Note: the PDK is modified. The flow below ran on IHP SG13G2 with a modified .lib file, in which the cells' delays, pin capacitances and power were randomly rescaled. The results are therefore not those of the original IHP SG13G2. The other PDK files (.lef, .gds, wire RC) are unchanged.

==> config.mk <==
export PLATFORM = ihp-sg13g2
export DESIGN_NAME = mem_sp_arbiter
export DESIGN_NICKNAME = d
export VERILOG_FILES = /design/src/rtl/mem_arb_pkg.sv /design/src/rtl/rr_pick.sv /design/src/rtl/mem_sp_arbiter.sv
export SDC_FILE = /design/constraint.sdc
export NUM_CORES = 1
export LEC_CHECK = 0
export ABC_AREA = 1
export BUFFER_PORTS_ARGS = -buffer_cell sg13g2_buf_2
export CAP_MARGIN = 0
export CORE_AREA = 24 24 298 301
export CTS_CLUSTER_DIAMETER = 60
export CTS_CLUSTER_SIZE = 6
export DETAILED_ROUTE_END_ITERATION = 10
export DIE_AREA = 0 0 322 325
export LIB_FILES = /design/modified/sg13g2_stdcell_typ_1p20V_25C.lib
export PLACE_DENSITY_LB_ADDON = 0.1
export SKIP_LAST_GASP = 1
export SLEW_MARGIN = 20
export SYNTH_ARGS = -nofsm -noshare
export SYNTH_HDL_FRONTEND = slang
export SYNTH_HIERARCHICAL = 1
export SYNTH_SLANG_ARGS = --single-unit
==> constraint.sdc <==
create_clock -name clk -period 6 [get_ports clk]
set_input_delay 0.6 -clock clk [delete_from_list [all_inputs] [get_ports clk]]
set_output_delay 0.6 -clock clk [all_outputs]
set_load 0.01 [all_outputs]
==> src/rtl/mem_arb_pkg.sv <==
// Shared types and defaults for the SRAM port arbiters.
// Latency: n/a (declarations only).
// Backpressure: n/a.
package mem_arb_pkg;

    // Default cycles from grant to valid wrapper read data
    // (macro read + wrapper output register).
    localparam int READ_LAT_DEF  = 2;

    // Default number of consecutive grants one requester may take while others wait.
    localparam int MAX_BURST_DEF = 4;

    // Requester id field in a tracking entry. It is sized for the largest arbiter
    // that uses this package, so one entry type serves every instance.
    localparam int TRK_ID_BIT    = 8;

    // One slot of the read-tracking pipeline.
    typedef struct packed {
        logic                  vld;
        logic [TRK_ID_BIT-1:0] id;
    } trk_t;

endpackage

==> src/rtl/rr_pick.sv <==
// Round-robin priority picker: the first requester at or after ptr_i wins.
// Latency: combinational.
// Backpressure: none; any_o is low when no requester is active.
//   req_i : request vector
//   ptr_i : index that has highest priority
//   gnt_o : one-hot winner
//   idx_o : winner index
//   any_o : at least one request
module rr_pick #(
    parameter int N   = 2,
    parameter int IDW = (N > 1) ? $clog2(N) : 1
) (
    input  logic [N-1:0]   req_i,
    input  logic [IDW-1:0] ptr_i,
    output logic [N-1:0]   gnt_o,
    output logic [IDW-1:0] idx_o,
    output logic           any_o
);

    int             j;
    logic [IDW-1:0] j_idx;

    always_comb begin
        gnt_o = '0;
        idx_o = '0;
        any_o = 1'b0;
        j     = 0;
        j_idx = '0;
        for (int off = 0; off < N; off++) begin
            // Wrap the search from ptr_i back to index 0.
            j = int'(ptr_i) + off;
            if (j >= N) begin
                j = j - N;
            end
            j_idx = IDW'(j);
            if (!any_o && req_i[j_idx]) begin
                any_o        = 1'b1;
                idx_o        = j_idx;
                gnt_o[j_idx] = 1'b1;
            end
        end
    end

endmodule

==> src/rtl/mem_sp_arbiter.sv <==
// Round-robin, burst-capable arbiter sharing one single-port SRAM wrapper between NUM_REQ clients.
// Latency: the grant is combinational. Read data returns READ_LAT+1 cycles after the grant cycle,
//          which is READ_LAT clock edges after the edge that accepts the request.
// Backpressure: gnt is the ready signal. Only one requester is accepted per cycle, and the others wait.
//   clk, rst          : clock, async active-high reset
//   req/req_wen       : per-requester valid and write select
//   req_addr/wdata    : packed per-requester address and write data
//   gnt               : one-hot accept
//   rsp_valid/data    : one-hot read-return pulse and shared read data
//   mem_*             : single-port wrapper interface
module mem_sp_arbiter
    import mem_arb_pkg::*;
#(
    parameter int NUM_REQ   = 2,
    parameter int DATA_BIT  = 128,
    parameter int DEPTH     = 512,
    parameter int ADDR_BIT  = $clog2(DEPTH),
    parameter int READ_LAT  = READ_LAT_DEF,
    parameter int MAX_BURST = MAX_BURST_DEF,
    parameter int ID_BIT    = $clog2(NUM_REQ)
) (
    input  logic                         clk,
    input  logic                         rst,
    input  logic [NUM_REQ-1:0]           req,
    input  logic [NUM_REQ-1:0]           req_wen,
    input  logic [NUM_REQ*ADDR_BIT-1:0]  req_addr,
    input  logic [NUM_REQ*DATA_BIT-1:0]  req_wdata,
    output logic [NUM_REQ-1:0]           gnt,
    output logic [NUM_REQ-1:0]           rsp_valid,
    output logic [DATA_BIT-1:0]          rsp_data,
    output logic                         mem_wen,
    output logic                         mem_ren,
    output logic [ADDR_BIT-1:0]          mem_addr,
    output logic [DATA_BIT-1:0]          mem_wdata,
    input  logic [DATA_BIT-1:0]          mem_rdata
);

    localparam int                CNT_BIT   = $clog2(MAX_BURST + 1);
    localparam logic [CNT_BIT-1:0] BURST_LIM = CNT_BIT'(MAX_BURST);
    localparam logic [ID_BIT-1:0]  LAST_ID   = ID_BIT'(NUM_REQ - 1);

    // Arbitration state
    logic [ID_BIT-1:0]   ptr_q,     ptr_d;
    logic [ID_BIT-1:0]   own_q,     own_d;
    logic                own_vld_q, own_vld_d;
    logic [CNT_BIT-1:0]  cnt_q,     cnt_d;
    logic [ADDR_BIT-1:0] addr_q;
    logic [DATA_BIT-1:0] wdata_q;

    trk_t                trk_q [READ_LAT];
    trk_t                trk_in;
    trk_t                trk_tail;
    logic [NUM_REQ-1:0]  rsp_valid_q;
    logic [DATA_BIT-1:0] rsp_data_q;

    // Unpacked views of the packed request buses
    logic [ADDR_BIT-1:0] addr_arr  [NUM_REQ];
    logic [DATA_BIT-1:0] wdata_arr [NUM_REQ];

    always_comb begin
        for (int i = 0; i < NUM_REQ; i++) begin
            addr_arr[i]  = req_addr[i*ADDR_BIT +: ADDR_BIT];
            wdata_arr[i] = req_wdata[i*DATA_BIT +: DATA_BIT];
        end
    end

    logic [NUM_REQ-1:0] pick_oh;
    logic [ID_BIT-1:0]  pick_idx;
    logic               pick_any;

    rr_pick #(
        .N   (NUM_REQ),
        .IDW (ID_BIT)
    ) u_pick (
        .req_i (req),
        .ptr_i (ptr_q),
        .gnt_o (pick_oh),
        .idx_o (pick_idx),
        .any_o (pick_any)
    );

    // The burst owner keeps the port until it has taken MAX_BURST grants in a row.
    logic              hold;
    logic [ID_BIT-1:0] win;
    logic              win_vld;

    assign hold    = own_vld_q && req[own_q] && (cnt_q < BURST_LIM);
    assign win     = hold ? own_q : pick_idx;
    // Gate on rst so that no request is accepted or reaches the macro while in reset.
    assign win_vld = !rst && (hold || pick_any);

    always_comb begin
        gnt = '0;
        if (win_vld) begin
            gnt[win] = 1'b1;
        end
    end

    assign mem_wen   = win_vld &&  req_wen[win];
    assign mem_ren   = win_vld && !req_wen[win];
    assign mem_addr  = win_vld ? addr_arr[win]  : addr_q;
    assign mem_wdata = win_vld ? wdata_arr[win] : wdata_q;

    // Next arbitration state
    always_comb begin
        ptr_d     = ptr_q;
        own_d     = own_q;
        own_vld_d = 1'b0;
        cnt_d     = '0;
        if (win_vld) begin
            ptr_d     = (win == LAST_ID) ? '0 : win + 1'b1;
            own_vld_d = 1'b1;
            // When the count is exhausted and the owner wins again (it was alone),
            // it starts a fresh burst.
            if (own_vld_q && (own_q == win) && (cnt_q < BURST_LIM)) begin
                cnt_d = cnt_q + 1'b1;
            end else begin
                own_d = win;
                cnt_d = CNT_BIT'(1);
            end
        end
    end

    always_ff @(posedge clk or posedge rst) begin
        if (rst) begin
            ptr_q     <= '0;
            own_q     <= '0;
            own_vld_q <= 1'b0;
            cnt_q     <= '0;
            addr_q    <= '0;
            wdata_q   <= '0;
        end else begin
            ptr_q     <= ptr_d;
            own_q     <= own_d;
            own_vld_q <= own_vld_d;
            cnt_q     <= cnt_d;
            if (win_vld) begin
                addr_q  <= addr_arr[win];
                wdata_q <= wdata_arr[win];
            end
        end
    end

    // Read tracking: one slot per cycle, so the tail lines up with mem_rdata.
    always_comb begin
        trk_in     = '0;
        trk_in.vld = mem_ren;
        trk_in.id  = TRK_ID_BIT'(win);
    end

    assign trk_tail = trk_q[READ_LAT-1];

    always_ff @(posedge clk or posedge rst) begin
        if (rst) begin
            for (int i = 0; i < READ_LAT; i++) begin
                trk_q[i] <= '0;
            end
        end else begin
            trk_q[0] <= trk_in;
            for (int i = 1; i < READ_LAT; i++) begin
                trk_q[i] <= trk_q[i-1];
            end
        end
    end

    logic [NUM_REQ-1:0] tail_oh;

    always_comb begin
        tail_oh = '0;
        for (int i = 0; i < NUM_REQ; i++) begin
            tail_oh[i] = trk_tail.vld && (trk_tail.id == TRK_ID_BIT'(i));
        end
    end

    always_ff @(posedge clk or posedge rst) begin
        if (rst) begin
            rsp_valid_q <= '0;
            rsp_data_q  <= '0;
        end else begin
            rsp_valid_q <= tail_oh;
            if (trk_tail.vld) begin
                rsp_data_q <= mem_rdata;
            end
        end
    end

    assign rsp_valid = rsp_valid_q;
    assign rsp_data  = rsp_data_q;

endmodule

==> ihp-sg13g2_excerpts/config.mk <==
# Excerpt of ihp-sg13g2/config.mk
# The design's config.mk overrides what is set with ?=.
export DONT_USE_CELLS += \
sg13g2_lgcp_1 \
sg13g2_sighold \
sg13g2_slgcp_1 \
sg13g2_dfrbp_2
export CORE_MARGIN ?= 17.5
export PLACE_DENSITY ?= 0.65
export MIN_ROUTING_LAYER    ?= Metal2
export MAX_ROUTING_LAYER    ?= Metal5
==> ihp-sg13g2_excerpts/tech.lef <==
# Excerpt of ihp-sg13g2/lef/sg13g2_tech.lef
LAYER Metal1
  TYPE ROUTING ;
  DIRECTION HORIZONTAL ;
  PITCH 0.42 ;
  WIDTH 0.16 ;
END Metal1
LAYER Metal2
  TYPE ROUTING ;
  DIRECTION VERTICAL ;
  PITCH 0.48 ;
  WIDTH 0.20 ;
END Metal2
LAYER Metal3
  TYPE ROUTING ;
  DIRECTION HORIZONTAL ;
  PITCH 0.42 ;
  WIDTH 0.20 ;
END Metal3
LAYER Metal4
  TYPE ROUTING ;
  DIRECTION VERTICAL ;
  PITCH 0.48 ;
  WIDTH 0.20 ;
END Metal4
LAYER Metal5
  TYPE ROUTING ;
  DIRECTION HORIZONTAL ;
  PITCH 0.42 ;
  WIDTH 0.20 ;
END Metal5
# Excerpt of ihp-sg13g2/lef/sg13g2_stdcell.lef
SITE CoreSite
  CLASS CORE ;
  SIZE 0.48 BY 3.78 ;
END CoreSite
==> ihp-sg13g2_excerpts/setRC.tcl <==
# Excerpt of ihp-sg13g2/setRC.tcl
# Resistance in kohm and capacitance in pF, per um of wire. Final timing uses extracted values instead.
set_layer_rc -layer Metal2 -resistance 2.53519E-03 -capacitance 1.69121E-04
set_layer_rc -layer Metal3 -resistance 1.54329E-03 -capacitance 1.82832E-04
set_layer_rc -layer Metal4 -resistance 6.31424E-04 -capacitance 1.66454E-04
set_layer_rc -layer Metal5 -resistance 6.84051E-04 -capacitance 8.57431E-05
set_wire_rc -signal -resistance 2.07259E-03 -capacitance 1.73072E-04
set_wire_rc -clock -resistance 2.48603E-03 -capacitance 1.44812E-04
==> ihp-sg13g2_excerpts/modified/cells.lib <==
/* modified .lib (not the original values) */
/* An excerpt, not the whole library; the values are the modified ones that the flow read. It holds,
   for a selection of cell families, the type with the most instances after synthesis of the first
   run. It also covers part of the worst setup path after layout of the first run. Delay tables are
   given for some arcs of that path, cut to the rows and columns near its slews and loads. Further
   tables are examples, with their first few index points only. Other cells, attributes and tables
   are omitted. */
/* /design/modified/sg13g2_stdcell_typ_1p20V_25C.lib (modified) */
library (sg13g2_stdcell_typ_1p20V_25C) {
  delay_model : table_lookup;
  capacitive_load_unit (1,pf);
  leakage_power_unit : "1pW";
  time_unit : "1ns";
  voltage_unit : "1V";
  nom_voltage : 1.2;
  power_lut_template (POWER_7x7ds1) {
    variable_1 : input_transition_time;
    variable_2 : total_output_net_capacitance;
  }
  lu_table_template (TIMING_DELAY_7x7ds1) {
    variable_1 : input_net_transition;
    variable_2 : total_output_net_capacitance;
  }
  power_lut_template (passive_POWER_7x1ds1) {
    variable_1 : input_transition_time;
  }
  cell (sg13g2_a21oi_1) {
    area : 9.072;
    cell_leakage_power : 164.847;
    pin (Y) {
      direction : "output";
      function : "!((A1*A2)+B1)";
      timing () {
        related_pin : "A1";
        timing_sense : negative_unate;
        timing_type : combinational;
        cell_rise (TIMING_DELAY_7x7ds1) {
          index_1 ("0.0186, 0.0966, 0.174");
          index_2 ("0.001, 0.0234, 0.039");
          values ( \
            "0.0422192, 0.160833, 0.241862", \
            "0.065383, 0.190046, 0.271457", \
            "0.0780629, 0.214607, 0.297054" \
          );
        }
      }
    }
    pin (A1) {
      direction : "input";
      capacitance : 0.0039181;
      rise_capacitance : 0.0038817;
      fall_capacitance : 0.0039545;
    }
    pin (A2) {
      direction : "input";
      capacitance : 0.00396434;
      rise_capacitance : 0.00402457;
      fall_capacitance : 0.00390411;
    }
    pin (B1) {
      direction : "input";
      capacitance : 0.00374178;
      rise_capacitance : 0.00383344;
      fall_capacitance : 0.00365013;
    }
  }
  cell (sg13g2_buf_1) {
    area : 7.2576;
    pin (X) {
      direction : "output";
      function : "A";
      timing () {
        related_pin : "A";
        timing_sense : positive_unate;
        timing_type : combinational;
        cell_rise (TIMING_DELAY_7x7ds1) {
          index_1 ("0.0966, 0.174, 0.3294");
          index_2 ("0.039, 0.0648, 0.108");
          values ( \
            "0.140799, 0.193224, 0.281068", \
            "0.15647, 0.208984, 0.29671", \
            "0.179716, 0.231992, 0.319615" \
          );
        }
      }
    }
    pin (A) {
      direction : "input";
      capacitance : 0.00205968;
      rise_capacitance : 0.00208638;
      fall_capacitance : 0.00203299;
    }
  }
  cell (sg13g2_buf_2) {
    area : 9.072;
    cell_leakage_power : 252.348;
    pin (X) {
      direction : "output";
      function : "A";
    }
    pin (A) {
      direction : "input";
      capacitance : 0.00238353;
      rise_capacitance : 0.00242333;
      fall_capacitance : 0.00234372;
    }
  }
  cell (sg13g2_dfrbpq_1) {
    area : 48.9888;
    cell_leakage_power : 714.722;
    pin (Q) {
      direction : "output";
      function : "IQ";
      timing () {
        related_pin : "CLK";
        timing_sense : non_unate;
        timing_type : rising_edge;
        cell_rise (TIMING_DELAY_7x7ds1) {
          index_1 ("0.0186, 0.0966, 0.174");
          index_2 ("0.001, 0.0234");
          values ( \
            "0.110982, 0.157305", \
            "0.137657, 0.184388", \
            "0.155882, 0.202527" \
          );
        }
      }
    }
    pin (CLK) {
      direction : "input";
      capacitance : 0.00288047;
      rise_capacitance : 0.00308812;
      fall_capacitance : 0.0026382;
      internal_power () {
        rise_power (passive_POWER_7x1ds1) {
          index_1 ("0.0186, 0.0966");
          values ( \
            "0.0123724, 0.0119398" \
          );
        }
      }
    }
    pin (D) {
      direction : "input";
      capacitance : 0.0014764;
      rise_capacitance : 0.00146591;
      fall_capacitance : 0.00148691;
    }
    pin (RESET_B) {
      direction : "input";
      capacitance : 0.00529013;
      rise_capacitance : 0.00530045;
      fall_capacitance : 0.00528152;
    }
    ff (IQ,IQN) {
      clear : "RESET_B'";
      clocked_on : "CLK";
      next_state : "D";
    }
  }
  cell (sg13g2_inv_1) {
    area : 5.4432;
    cell_leakage_power : 89.4645;
    pin (Y) {
      direction : "output";
      function : "!(A)";
      timing () {
        related_pin : "A";
        timing_sense : negative_unate;
        timing_type : combinational;
        cell_fall (TIMING_DELAY_7x7ds1) {
          index_1 ("0.0186, 0.0966, 0.174");
          index_2 ("0.001, 0.0234, 0.039");
          values ( \
            "0.0172989, 0.0627689, 0.092749", \
            "0.0345253, 0.102529, 0.135269", \
            "0.0438539, 0.132149, 0.17067" \
          );
        }
      }
    }
    pin (A) {
      direction : "input";
      capacitance : 0.00369901;
      rise_capacitance : 0.00376577;
      fall_capacitance : 0.00363227;
    }
  }
  cell (sg13g2_mux2_1) {
    area : 18.144;
    cell_leakage_power : 184.754;
    pin (X) {
      direction : "output";
      function : "(!S*A0)+(S*A1)";
      timing () {
        related_pin : "A0";
        timing_sense : positive_unate;
        timing_type : combinational;
        cell_rise (TIMING_DELAY_7x7ds1) {
          index_1 ("0.0186, 0.0966, 0.174");
          index_2 ("0.001, 0.0234");
          values ( \
            "0.0598771, 0.1134", \
            "0.0867929, 0.140568", \
            "0.105109, 0.159561" \
          );
        }
      }
      internal_power () {
        related_pin : "S";
        rise_power (POWER_7x7ds1) {
          index_1 ("0.0186, 0.0966, 0.174");
          index_2 ("0.001, 0.0234");
          values ( \
            "0.0170643, 0.0177799", \
            "0.0168926, 0.0175719", \
            "0.016834, 0.0173801" \
          );
        }
      }
    }
    pin (A0) {
      direction : "input";
      capacitance : 0.00328105;
      rise_capacitance : 0.00333115;
      fall_capacitance : 0.00323093;
    }
    pin (A1) {
      direction : "input";
      capacitance : 0.00340384;
      rise_capacitance : 0.00345374;
      fall_capacitance : 0.00335394;
    }
    pin (S) {
      direction : "input";
      capacitance : 0.00595937;
      rise_capacitance : 0.00601398;
      fall_capacitance : 0.00590476;
    }
  }
  cell (sg13g2_nand2_1) {
    area : 7.2576;
    pin (Y) {
      direction : "output";
      function : "!(A*B)";
      timing () {
        related_pin : "A";
        timing_sense : negative_unate;
        timing_type : combinational;
        cell_fall (TIMING_DELAY_7x7ds1) {
          index_1 ("0.0186, 0.0966, 0.174");
          index_2 ("0.001, 0.0234, 0.039");
          values ( \
            "0.0253254, 0.104279, 0.157822", \
            "0.0444622, 0.139103, 0.193349", \
            "0.0552491, 0.169006, 0.22696" \
          );
        }
      }
    }
    pin (A) {
      direction : "input";
      capacitance : 0.00357855;
      rise_capacitance : 0.00363027;
      fall_capacitance : 0.00352683;
    }
    pin (B) {
      direction : "input";
      capacitance : 0.00369287;
      rise_capacitance : 0.00383908;
      fall_capacitance : 0.00354665;
    }
  }
  cell (sg13g2_nand3_1) {
    area : 9.072;
    cell_leakage_power : 131.649;
    pin (Y) {
      direction : "output";
      function : "!(A*B*C)";
      timing () {
        related_pin : "A";
        timing_sense : negative_unate;
        timing_type : combinational;
        cell_rise (TIMING_DELAY_7x7ds1) {
          index_1 ("0.0186, 0.0966, 0.174");
          index_2 ("0.001, 0.0234, 0.039");
          values ( \
            "0.0215196, 0.0750852, 0.111406", \
            "0.0414071, 0.111189, 0.148677", \
            "0.0512757, 0.139879, 0.181688" \
          );
        }
      }
      internal_power () {
        related_pin : "C";
        rise_power (POWER_7x7ds1) {
          index_1 ("0.0186, 0.0966, 0.174");
          index_2 ("0.001, 0.0234, 0.039");
          values ( \
            "0.00263106, 0.00264439, 0.00260007", \
            "0.00239354, 0.00252503, 0.00251854", \
            "0.00246054, 0.00246193, 0.00249749" \
          );
        }
      }
    }
    pin (A) {
      direction : "input";
      capacitance : 0.00357091;
      rise_capacitance : 0.00361552;
      fall_capacitance : 0.00352631;
    }
    pin (B) {
      direction : "input";
      capacitance : 0.00373177;
      rise_capacitance : 0.00386249;
      fall_capacitance : 0.00360105;
    }
    pin (C) {
      direction : "input";
      capacitance : 0.00369417;
      rise_capacitance : 0.00384431;
      fall_capacitance : 0.00354403;
    }
  }
  cell (sg13g2_nor2_2) {
    area : 10.8864;
    pin (Y) {
      direction : "output";
      function : "!(A+B)";
      timing () {
        related_pin : "A";
        timing_sense : negative_unate;
        timing_type : combinational;
        cell_rise (TIMING_DELAY_7x7ds1) {
          index_1 ("0.0186, 0.0966, 0.174");
          index_2 ("0.0234, 0.039, 0.0648");
          values ( \
            "0.0977068, 0.139435, 0.208142", \
            "0.125946, 0.168407, 0.237503", \
            "0.147872, 0.192809, 0.26328" \
          );
        }
      }
    }
    pin (A) {
      direction : "input";
      capacitance : 0.00568725;
      rise_capacitance : 0.00564245;
      fall_capacitance : 0.00573206;
    }
    pin (B) {
      direction : "input";
      capacitance : 0.00549223;
      rise_capacitance : 0.0056361;
      fall_capacitance : 0.00534836;
    }
  }
  cell (sg13g2_nor2b_1) {
    area : 9.072;
    cell_leakage_power : 100.299;
    pin (Y) {
      direction : "output";
      function : "!(A+!B_N)";
    }
    pin (A) {
      direction : "input";
      capacitance : 0.00286501;
      rise_capacitance : 0.00293743;
      fall_capacitance : 0.00279259;
    }
    pin (B_N) {
      direction : "input";
      capacitance : 0.00222061;
      rise_capacitance : 0.00225021;
      fall_capacitance : 0.00219103;
    }
  }
  cell (sg13g2_o21ai_1) {
    area : 9.072;
    cell_leakage_power : 110.177;
    pin (Y) {
      direction : "output";
      function : "!((A1+A2)*B1)";
      timing () {
        related_pin : "A2";
        timing_sense : negative_unate;
        timing_type : combinational;
        cell_rise (TIMING_DELAY_7x7ds1) {
          index_1 ("0.0186, 0.0966");
          index_2 ("0.001, 0.0234");
          values ( \
            "0.0385993, 0.1428", \
            "0.0580123, 0.166315" \
          );
        }
      }
    }
    pin (A1) {
      direction : "input";
      capacitance : 0.00300068;
      rise_capacitance : 0.00308312;
      fall_capacitance : 0.00291824;
    }
    pin (A2) {
      direction : "input";
      capacitance : 0.00297313;
      rise_capacitance : 0.00313951;
      fall_capacitance : 0.00280676;
    }
    pin (B1) {
      direction : "input";
      capacitance : 0.00285657;
      rise_capacitance : 0.00293666;
      fall_capacitance : 0.00277648;
    }
  }
  cell (sg13g2_xnor2_1) {
    area : 14.5152;
    cell_leakage_power : 292.15;
    pin (Y) {
      direction : "output";
      function : "!(A^B)";
      timing () {
        related_pin : "A";
        timing_sense : non_unate;
        timing_type : combinational;
        cell_rise (TIMING_DELAY_7x7ds1) {
          index_1 ("0.0186, 0.0966, 0.174");
          index_2 ("0.001, 0.0234, 0.039");
          values ( \
            "0.0462367, 0.158453, 0.234895", \
            "0.0696471, 0.185796, 0.262547", \
            "0.0841901, 0.209412, 0.286827" \
          );
        }
      }
    }
    pin (A) {
      direction : "input";
      capacitance : 0.00663371;
      rise_capacitance : 0.00667288;
      fall_capacitance : 0.00659455;
    }
    pin (B) {
      direction : "input";
      capacitance : 0.00600421;
      rise_capacitance : 0.00602934;
      fall_capacitance : 0.00597907;
    }
  }
}
# results with the modified .lib
==> Yosys cells after proc, flatten, opt, wreduce, memory -nomap -nowiden <==
Cells that the tools add are included.
{ "word_totals": {"regBits": 277, "in_bits": 408, "word_cells": 76} }
{ "op_classes": {"n_addsub": 5, "magnitude_cmp": 9, "n_eq_ne": 1, "muxes": 30, "n_bitwise": 2, "reduce_logical": 17} }
{ "op_table": {"columns": ["op", "n"], "rows": [
  ["$mux 128", 4],
  ["$mux 9", 4],
  ["$mux 1", 18],
  ["$logic_and 1x1->1", 11],
  ["$logic_not 8->1", 1],
  ["$lt 1x2->1 const B", 4],
  ["$mux 3", 2],
  ["$ge 2x2->1 const B", 2],
  ["$add 3x1->3 const B", 1],
  ["$logic_not 1->1", 3],
  ["$lt 3x3->1 const B", 1],
  ["$add 1x1->2 const B", 1],
  ["$ge 1x2->1 const B", 1],
  ["$mux 2", 1],
  ["$not 1->2", 1],
  ["$reduce_and 2->1", 1],
  ["$sub 1x1->1 const B", 2],
  ["$add 1x1->1 const B", 1],
  ["$demux 1 s1", 1],
  ["$eq 1x1->1", 1],
  ["$ge 1x1->1 const B", 1],
  ["$logic_or 1x1->1", 1],
  ["$not 1->1", 1]
]} }

==> Depth between registers and ports, before layout <==
Gate-level depths: netlist of the first run.
{ "depth": {"word_depth": 14, "mapped_depth": 12, "ltp_nobuf": 9} }

==> Cells and area by module <==
The synthesis of the first run kept the hierarchy.
{ "by_module_without_submodules": {"columns": ["mod", "n_inst", "cells_per_inst", "area_each_um2"], "rows": [
  ["mem_sp_arbiter", 1, 1069, 22172.0],
  ["rr_pick", 1, 7, 58.1]
]} }

==> Worst setup path after synthesis of the first run <==
No wires, ideal clock.
{ "synth_path": {"kind": "in2out", "startpoint": "input rst", "endpoint": "output mem_wdata[23]", "arrival_ns": 4.921, "slack_ns": 0.479, "path_stages": 9, "path_cell_list": "inv_1 > nand2_1 > buf_4 > nor2_2 > buf_8 > buf_16 > buf_16 > nand2_1 > nand3_1"} }
{ "synth_between": {"elab_chain_len": 3} }
{ "synth_rtl": {"columns": ["item", "line", "source"], "rows": [
  ["start: declaration", "mem_sp_arbiter.sv:23", "input logic rst,"],
  ["$logic_not 1->1 (no source line)", null, null],
  ["$logic_and 1x1->1", "mem_sp_arbiter.sv:90", "assign win_vld = !rst && (hold || pick_any);"],
  ["$mux 128", null, null],
  ["end: declaration", "mem_sp_arbiter.sv:34", "output logic [DATA_BIT-1:0] mem_wdata,"]
]} }
No other way between the ends.

==> Final worst setup path of the first run <==
{ "layout_path": {"startpoint": "input req[1]", "endpoint": "output mem_addr[1]"} }
{ "layout_between": {"elab_chain_len": 12, "elab_cells_between_ends": 22} }
{ "layout_rtl": {"columns": ["item", "line", "source"], "rows": [
  ["start: declaration", "mem_sp_arbiter.sv:24", "input logic [NUM_REQ-1:0] req,"],
  ["$mux 1 (implied by the code) (2 in series)", "rr_pick.sv:36", "if (!any_o && req_i[j_idx]) begin"],
  ["$mux 1", "rr_pick.sv:36", null],
  ["$logic_not 1->1", "rr_pick.sv:36", null],
  ["$logic_and 1x1->1", "rr_pick.sv:36", null],
  ["$mux 1", "rr_pick.sv:36", null],
  ["$mux 1", "mem_sp_arbiter.sv:88", "assign win = hold ? own_q : pick_idx;"],
  ["$not 1->2 (implied by the code)", "mem_sp_arbiter.sv:101", "assign mem_addr = win_vld ? addr_arr[win] : addr_q;"],
  ["$mux 9 (implied by the code) (3 in series)", "mem_sp_arbiter.sv:101", null],
  ["$mux 9 *", null, null],
  ["end: declaration", "mem_sp_arbiter.sv:33", "output logic [ADDR_BIT-1:0] mem_addr,"]
]} }
Every way passes the cells marked *; elsewhere a longest branch is shown, timed or not. The select of a mux whose other input is x is not followed.

==> Cells and area after synthesis of the first run, for the excerpt's cell types <==
{ "synth_cells_by_type": {"columns": ["cell", "n", "area_um2"], "rows": [
  ["dfrbpq_1", 277, 13569.9],
  ["nand3_1", 275, 2494.8],
  ["nand2_1", 185, 1342.7],
  ["mux2_1", 128, 2322.4],
  ["buf_2", 30, 272.2],
  ["buf_1", 29, 210.5],
  ["inv_1", 7, 38.1],
  ["o21ai_1", 6, 54.4],
  ["nor2b_1", 3, 27.2],
  ["nor2_2", 2, 21.8],
  ["a21oi_1", 2, 18.1],
  ["xnor2_1", 1, 14.5],
  ["other types (10)", 131, 1843.4],
  ["total", 1076, 22230.0]
]} }

==> Slew, load and delay along the final worst setup path of the first run <==
Loads are pin plus wire capacitance. Wire resistance can move a delay away from a plain table lookup.
{ "layout_path_start": {"kind": "in2out", "input_arrival_ns": 0.6000} }
{ "layout_path_arcs": {"columns": ["cell", "pins", "edges", "input_wire_delay_ns", "input_transition_ns", "load_cap_pF", "arc_delay_ns"], "rows": [
  ["buf_2", "A -> X", "rise -> rise", 0.0001, 0.0002, 0.0386, 0.0756],
  ["inv_1", "A -> Y", "rise -> fall", 0.0011, 0.0636, 0.0041, 0.0354],
  ["nand2_1", "A -> Y", "fall -> rise", 0.0000, 0.0234, 0.0086, 0.0388],
  ["nand2_2", "B -> Y", "rise -> fall", 0.0001, 0.0438, 0.0074, 0.0468],
  ["o21ai_1", "A2 -> Y", "fall -> rise", 0.0000, 0.0374, 0.0095, 0.0832],
  ["nand2_1", "A -> Y", "rise -> fall", 0.0001, 0.0832, 0.0088, 0.0730],
  ["nor2_2", "A -> Y", "fall -> rise", 0.0000, 0.0581, 0.0478, 0.1764],
  ["buf_1", "A -> X", "rise -> rise", 0.0004, 0.1929, 0.0525, 0.1861],
  ["buf_1", "A -> X", "rise -> rise", 0.0002, 0.1595, 0.0684, 0.2118],
  ["buf_1", "A -> X", "rise -> rise", 0.0033, 0.2063, 0.0572, 0.1975],
  ["buf_1", "A -> X", "rise -> rise", 0.0009, 0.1732, 0.0544, 0.1869],
  ["nand2_1", "A -> Y", "rise -> fall", 0.0012, 0.1650, 0.0040, 0.0691],
  ["nand3_1", "A -> Y", "fall -> rise", 0.0000, 0.0499, 0.0075, 0.0470],
  ["buf_2", "A -> X", "rise -> rise", 0.0000, 0.0468, 0.0150, 0.0665]
]} }
{ "layout_path_end": {"arrival_ns": 2.1019, "required_time_ns": 5.4000, "slack_ns": 3.2981} }

# results with the modified .lib
==> results of run 1 <==
-- cell type report --
type / instances / area, µm²
clock buffers: 76 / 2940
repair buffers: 833 / 7280
multi-input cells: 708 / 7440
fillers: 4563 / 43100
flip-flops and latches: 277 / 13600
inverters: 10 / 67.1
clock inverters: 6 / 54.4
-- metrics by stage --
stage	instance area [µm²]	worst slack (ns)	power [mW]
2_1_floorplan	22200	0.479	4.50
3_3_place_gp	28400	3.26	5.24
3_5_place_dp	28400	3.26	5.23
4_1_cts	31300	3.25	8.05
5_1_grt	31300	3.12	8.26
6_report	31300	3.30	8.01
-- path summary, 6_finish.rpt --
check / from / to / slack, ns / cells past startpoint
setup / recovery: req[1] / mem_addr[1] / 3.30 / 14
hold / removal: trk_q[9] / trk_q[0] / 0.13 / 0
setup reg to reg: own_vld_q / addr_q[2] / 4.40 / 12
hold reg to reg: trk_q[9] / trk_q[0] / 0.13 / 0
max in group asynchronous: rst / rsp_data[18] / 4.19 / 9
min in group asynchronous: rst / wdata_q[26] / 0.68 / 2
-- state kept, by name (all words and copies together), names as in the netlist --
name	cells
rsp_data	128
wdata_q	128
addr_q	9
trk_q	4
cnt_q	3
rsp_valid	2
own_q	1
own_vld_q	1
ptr_q	1
-- critical path, cell delays in order --
cell and delay, ns:
sg13g2_buf_2 0.08, sg13g2_inv_1 0.04, sg13g2_nand2_1 0.04, sg13g2_nand2_2 0.05, sg13g2_o21ai_1 0.08, sg13g2_nand2_1 0.07, sg13g2_nor2_2 0.18, sg13g2_buf_1 0.19
sg13g2_buf_1 0.21, sg13g2_buf_1 0.20, sg13g2_buf_1 0.19, sg13g2_nand2_1 0.07, sg13g2_nand3_1 0.05, sg13g2_buf_2 0.07
-- report_power, final --
part	internal (mW)	switching, mW	total, mW
clock	2.14	0.655	2.80
sequential	3.53	0.130	3.66
combinational	0.864	0.683	1.55
total	6.54	1.47	8.01
-- layer usage --
metal / part of all wire [%] / routed length, µm / up-vias
Metal5: 0.019 / 14 / -
Metal4: 1.0 / 758 / 2
Metal3: 54 / 39700 / 72
Metal2: 45 / 32900 / 4959
Metal1: - / - / 5541
==> flow_summary.toml, run 1 <==
[placed_design]
numPortBuffers = 678
gpl.final_weighted_congestion = 0.658
dp.final_hpwl_um = 61800
placedCellCount = 1828

[floorplan]
taps = 0
die_width_um = 322
die_area_um2 = 105000
floorplan.initialDensity_pct = 29.8
ios = 679
placement_rows = 72
placeableCoreArea_um2 = 74500
die_height_um = 325

[route]
drc = 0
avgViaCountPerCell = 5.54
dr.first_iter.drc_count = 408
postRouteWirelength_um = 73400
routed_wire_length_per_instance_um = 38.4
via_count = 10600
drtAntennaViolNets = 0
drtPass1Iterations = 4

[grt]
grt_pass1_vias = 11900
use_metal3_pct = 17.0
metal4_usage_pct = 0
antenna_found_initial = 0
groute.layer.metal2.usage_pct = 18.1
globalRouteTotalUtil_pct = 8.78
grt_max_degree = 9
grt_pass1_wl_um = 100000
grt_overflow_total = 0
grt.busiest_layer = "Metal2"

[layout]
mostFrequentLayoutCell = "sg13g2_buf_2"
drive_above_1_share_pct = 45.3
finalCoreUtilization_pct = 42.1
area_growth_syn_to_layout_pct = 41.1
fin_cells = 1910
num_antenna_cells = 0
final_nets = 2299
most-common-layout-cells = "sg13g2_buf_2 (678), sg13g2_dfrbpq_1 (277), sg13g2_nand3_1 (275)"

[clock_network]
worstSkewPairLatency_ns = 0.23
worst_setup_hold_path_clk_slew_ns = 0.02
cts_repair_resize_count = 0
h_tree_levels = 3
ctsLongestPathBuffers = 3
hold_buffers = 0
cts_buffers = 61
post_cts_setup_inserts = 0
ctsRootBufferMaster = "sg13g2_buf_8"
clock-sinks = 277
cts_tree = "built"

[setup_path]
critical_path.endpoint_type = "output pin"
critPathMaxFanout = 8
setup.worst_path.class = "input pin to output pin"
critPathRequiredTime_ns = 5.40
arrival_ns = 2.10
start_kind = "input pin"

[sta]
fin_skew_ns = 0.00686
finalMaxSlewViolations = 0
hold-worst-slack_ns = 0.133
setup_tns_after_final_layout_ns = 0
rsz_0062_raised_after_global_routing = "no"
endpoints_failing_hold = 0
post-route-min-period_ns = 2.70
timing.max_slew.rel_slack_pct = 91.5
fmax_mhz = 370
fanout_violations = 0
period_share_pct = 45.0
finalSetupViolations = 0
timing_worst_slew_pin_value_ns = 0.214

[pwr]
irDropWorstVdd_uv = 3140
power_density_nw_per_um2 = 256
p_leak_nw = 3300

[yosys]
postSynthAreaPerCell_um2 = 20.7
synth_nets = 1482
syn-cell-area_um2 = 22200
synth_warnings = 4
netlist_instances = 1074

[hold_path]
hp-class = "flop to flop"

[status]
status = "complete, no violations"

[run]
timing.max_cap.violations = 0
Power figures use the tool's default switching activity.
==> run 2, diff against run 1 <==
==> constraint.sdc (replaced) <==
create_clock -name clk -period 2.2 [get_ports clk]
set_input_delay 0.22 -clock clk [delete_from_list [all_inputs] [get_ports clk]]
set_output_delay 0.22 -clock clk [all_outputs]
set_load 0.01 [all_outputs]
# results with the modified .lib
==> run 2 against run 1 <==
  * Global-route usage is essentially flat
  * Register-to-register slack lost 3.6 ns
  * Worst setup slack lost 2.9 ns
  * Via count grew 0.69%
  * Cell count grew 0.31%
  * Flip-flop and latch count is the same
  * Combinational power grew to 2.8 times the previous value
  * Sequential power grew to 2.7 times the previous value
  * Non-clock buffer count grew 9
  * Largest cell class unchanged
==> flow_summary.toml, run 2 (same netlist as run 1, synthesis figures left out) <==
[sta]
timing_worst_slew_pin_value_ns = 0.365
timing.max_slew.rel_slack_pct = 85.5
rsz_0062_raised_after_global_routing = "no"
hold-worst-slack_ns = 0.129
fmax_mhz = 563
finalSetupViolations = 0
post-route-min-period_ns = 1.78
finalMaxSlewViolations = 0
fin_skew_ns = 0.00636
setup_tns_after_final_layout_ns = 0
endpoints_failing_hold = 0
fanout_violations = 0
period_share_pct = 80.8

[route]
avgViaCountPerCell = 5.56
via_count = 10600
dr.first_iter.drc_count = 410
drtPass1Iterations = 4
routed_wire_length_per_instance_um = 38.5
drc = 0
drtAntennaViolNets = 0
postRouteWirelength_um = 73700

[grt]
grt_pass1_wl_um = 101000
globalRouteTotalUtil_pct = 8.83
grt_pass1_vias = 11800
grt_max_degree = 9
grt_overflow_total = 0
antenna_found_initial = 0

[pwr]
p_leak_nw = 3290
finalPower_mw = 21.8
irDropWorstVdd_uv = 10400
power_density_nw_per_um2 = 692

[hold_path]
holdCritStartpoint = "mem_rdata[103]"
hold_depth = 2
whs_endpoint = "rsp_data[103]"
hp-class = "input pin to flop"

[floorplan]
die_width_um = 322
placeableCoreArea_um2 = 74500
die_area_um2 = 105000
die_height_um = 325
placement_rows = 72
floorplan.initialDensity_pct = 29.8
ios = 679
taps = 0

[clock_network]
cts_repair_resize_count = 0
ctsLongestPathBuffers = 3
cts_buffers = 59
clock-sinks = 277
post_cts_setup_inserts = 0
ctsRootBufferMaster = "sg13g2_buf_8"
h_tree_levels = 3
worst_setup_hold_path_clk_slew_ns = 0.02
cts_tree = "built"
worstSkewPairLatency_ns = 0.23
hold_buffers = 0

[setup_path]
setup.worst_path.class = "flop to output pin"
critical_path.endpoint_type = "output pin"
critPathMaxStageDelay_ns = 0.16
start_kind = "flop"
timing.rr.start = "own_vld_q"
critPathRequiredTime_ns = 1.98
setup.reg_to_reg.worst_slack_ns = 0.85
reg2reg_to = "wdata_q[2]"
critPathMaxFanout = 8
worst-r2r-cell-count = 11
arrival_ns = 1.56
worst_path_max_delay_cell = "sg13g2_buf_1"
timing.critical_path.cells = "inv_1 -> nor2_2 -> nand3_1 -> nand2_1 -> buf_1 -> buf_1 -> buf_1 -> buf_1 -> buf_1 -> nand3_1 -> nand3_1 -> buf_2"
worst_path_most_repeated_cell = "sg13g2_buf_1"

[placed_design]
gpl.final_weighted_congestion = 0.651
numPortBuffers = 678
dp.final_hpwl_um = 62300
placedCellCount = 1837

[layout]
mostFrequentLayoutCell = "sg13g2_buf_2"
num_antenna_cells = 0
finalCoreUtilization_pct = 42.3
area_growth_syn_to_layout_pct = 41.8
final_nets = 2306
most-common-layout-cells = "sg13g2_buf_2 (690), sg13g2_dfrbpq_1 (277), sg13g2_nand3_1 (275)"
fillers = 4544
drive_above_1_share_pct = 46.0
fin_cells = 1916

[status]
status = "complete, no violations"

[run]
timing.max_cap.violations = 0
[run 2: layout make-up]
cell class | instances | area [µm²] | share of cell area, %
clock buffers | 74 | 2900 | 9.21
clock inverters | 5 | 36.3 | 0.115
inverters | 10 | 72.6 | 0.230
multi-input cells | 708 | 7440 | 23.6
flip-flops and latches | 277 | 13600 | 43.1
repair buffers | 842 | 7480 | 23.7
[run 2: worst max-delay path by stage]
stage                          from             end  slack, ns  cells after the start
after floorplan                 rst   mem_wdata[23]       0.29                      9
after global placement       req[1]     mem_addr[0]       0.53                     14
after detailed placement     req[1]  mem_wdata[103]       0.53                     14
after CTS                 own_vld_q  mem_wdata[103]       0.38                     12
after global routing      own_vld_q     mem_addr[0]       0.23                     12
final                     own_vld_q  mem_wdata[103]       0.42                     12
[run 2: per-stage QoR]
stage	cell area [µm²]	setup WS [ns]
after floorplan	22200	0.291
after global placement	28600	0.535
after detailed placement	28600	0.527
after CTS	31500	0.383
after global routing	31500	0.226
final	31500	0.423
[run 2: per-layer routing]
metal | routed length, µm | global-route usage [%] | up-vias
Metal1 | - | - | 5566
Metal2 | 33800 | 18.4 | 4975
Metal3 | 39300 | 16.9 | 103
Metal4 | 587 | 0.0361 | 3
Metal5 | 10 | 0 | -
[run 2: power by group]
| part | internal [mW] | switching (mW) | total, mW |
|---|---|---|---|
| logic | 2.40 | 1.89 | 4.29 |
| clock network | 5.76 | 1.75 | 7.52 |
| registers | 9.63 | 0.354 | 9.99 |
[run 2: worst max-delay path: cells and delay by family (launching register included)]
kind / cells / cell delay [ns]
flip-flops: 1 / 0.12
AND/OR/NAND/NOR: 5 / 0.41
buffers and inverters: 7 / 0.80
==> run 3, diff against run 2 <==
==> constraint.sdc (replaced) <==
create_clock -name clk -period 1.8 [get_ports clk]
set_input_delay 0.18 -clock clk [delete_from_list [all_inputs] [get_ports clk]]
set_output_delay 0.18 -clock clk [all_outputs]
set_load 0.01 [all_outputs]
# results with the modified .lib
==> run 3 against run 2 <==
  * Die area stayed put
  * Sequential share of layout area up 0.16 points
  * Global-route usage hardly changed
  * Highest routed layer is now Metal4
  * Flip-flop and latch count is the same
  * Via count shrank 0.53%
==> flow_summary.toml, run 3 (same netlist as run 1, synthesis figures left out) <==
[status]
status = "complete, no violations"

[placed_design]
dp.final_hpwl_um = 62000
numPortBuffers = 678
gpl.final_weighted_congestion = 0.667
placed_cell_area_um2 = 28500

[clock_network]
h_tree_levels = 3
cts_tree = "built"
post_cts_setup_inserts = 0
cts_buffers = 59
worst_setup_hold_path_clk_slew_ns = 0.02
worstSkewPairLatency_ns = 0.23
hold_buffers = 0
ctsLongestPathBuffers = 3
clock-sinks = 277
ctsRootBufferMaster = "sg13g2_buf_8"

[route]
drc = 0
drtPass1Iterations = 4
avgViaCountPerCell = 5.54
wl_metal3_um = 40300
metal4RoutedLength_um = 815
postRouteWirelength_um = 73200
via_count = 10600
dr.first_iter.drc_count = 380
routed_wire_length_per_instance_um = 38.3
routed_length_on_metal2_um = 32200
drtAntennaViolNets = 0

[pwr]
pwr-share-clk_pct = 34.3
netSwitchingFraction_pct = 18.3
p_leak_nw = 3300
power_frac_comb_pct = 19.6
switching_power_mw = 4.86
irDropWorstVdd_uv = 15300
share_seq_of_total_power_pct = 46.1
power_density_nw_per_um2 = 844
p_int_mw = 21.6
finalPower_mw = 26.5

[sta]
endpoints_failing_hold = 0
period_share_pct = 89.0
setup_tns_after_final_layout_ns = 0
timing_worst_slew_pin_value_ns = 0.241
fanout_violations = 0
timing.max_slew.rel_slack_pct = 90.4
finalSetupViolations = 0
post-route-min-period_ns = 1.60
fin_skew_ns = 0.00900
fmax_mhz = 624
rsz_0062_raised_after_global_routing = "no"
finalMaxSlewViolations = 0

[grt]
grt_overflow_total = 0
grt_pass1_wl_um = 100000
globalRouteTotalUtil_pct = 8.79
grt_pass1_vias = 11900
grt_max_degree = 9
antenna_found_initial = 0

[floorplan]
placeableCoreArea_um2 = 74500
ios = 679
die_height_um = 325
floorplan.initialDensity_pct = 29.8
die_width_um = 322
die_area_um2 = 105000
taps = 0
placement_rows = 72

[setup_path]
arrival_ns = 1.42
critPathRequiredTime_ns = 1.62
start_kind = "flop"
setup.worst_path.class = "flop to output pin"
critPathMaxFanout = 8
critical_path.endpoint_type = "output pin"
setup.reg_to_reg.worst_slack_ns = 0.59

[layout]
most-common-layout-cells = "sg13g2_buf_2 (692), sg13g2_dfrbpq_1 (277), sg13g2_nand3_1 (275)"
area_growth_syn_to_layout_pct = 41.2
num_antenna_cells = 0
mostFrequentLayoutCell = "sg13g2_buf_2"
final_nets = 2307
drive_above_1_share_pct = 45.8
postLayoutCellArea_um2 = 31400

[run]
timing.max_cap.violations = 0

[hold_path]
hp-class = "input pin to flop"
[run 3: changes by cell type in the layout (fill, tap and decap cells not counted)]
cell | previous run | this run
sg13g2_buf_1 | 145 | 149
sg13g2_buf_2 | 690 | 692
sg13g2_buf_4 | 7 | 4
sg13g2_buf_8 | 18 | 12
sg13g2_inv_2 | 6 | 4
sg13g2_inv_4 | 3 | 4
sg13g2_inv_8 | 0 | 1
sg13g2_nand2_1 | 185 | 184
sg13g2_nand2_2 | 100 | 101
[run 3: critical path: stages, from the launching register on]
cell and delay, ns:
sg13g2_dfrbpq_1 0.12, sg13g2_inv_1 0.03, sg13g2_nor2_2 0.09, sg13g2_nand2_2 0.06, sg13g2_o21ai_1 0.09, sg13g2_nand2_2 0.12, sg13g2_buf_2 0.13, sg13g2_buf_2 0.10
sg13g2_buf_1 0.11, sg13g2_buf_1 0.12, sg13g2_nand3_1 0.07, sg13g2_nand3_1 0.08, sg13g2_buf_2 0.08
[run 3: what timing repair did]
action,in CTS,in global routing
endpoints found under the setup margin,0,33
hold endpoints to repair,0,0
resized for setup,0,1
[run 3: area by class of cell]
type	count	area [µm²]
inverters	10	79.8
repair buffers	843	7400
clock inverters	5	43.5
flip-flops and latches	277	13600
multi-input cells	708	7440
fillers	4543	43100
clock buffers	70	2840
[run 3: per-stage QoR]
stage	instances	utilization, %	hold WS [ns]	setup WS, ns
floorplan	1074	-	0.129	0.465
global placement	1838	38.3	0.131	0.274
detailed placement	1838	38.3	0.131	0.247
CTS	1913	42.1	0.0554	0.0821
global route	1913	42.1	0.0506	0.0216
finish	1913	42.1	0.0910	0.197
[run 3: power groups by stage]
stage	Clock, mW	Sequential, mW	Combinational (mW)
2_1_floorplan	0	12.4	2.47
3_3_place_gp	0	12.2	5.27
3_5_place_dp	0	12.2	5.21
4_1_cts	9.17	12.2	5.25
5_1_grt	9.43	12.3	5.56
6_report	9.08	12.2	5.20
[run 3: routing by layer]
metal	share of wire (%)	GRT usage, %
Metal2	44	17.8
Metal3	55	17.3
Metal4	1.1	0.0361
Metal5	0	0
[run 3: worst paths after layout]
kind | endpoint | cells past startpoint | from
max | mem_wdata[106] | 12 | own_vld_q
min | rsp_data[3] | 2 | mem_rdata[3]
min reg2reg | trk_q[0] | 0 | trk_q[9]
min in group asynchronous | rsp_data[18] | 2 | rst
max reg2reg | wdata_q[106] | 11 | own_vld_q
max in group asynchronous | rsp_data[98] | 8 | rst
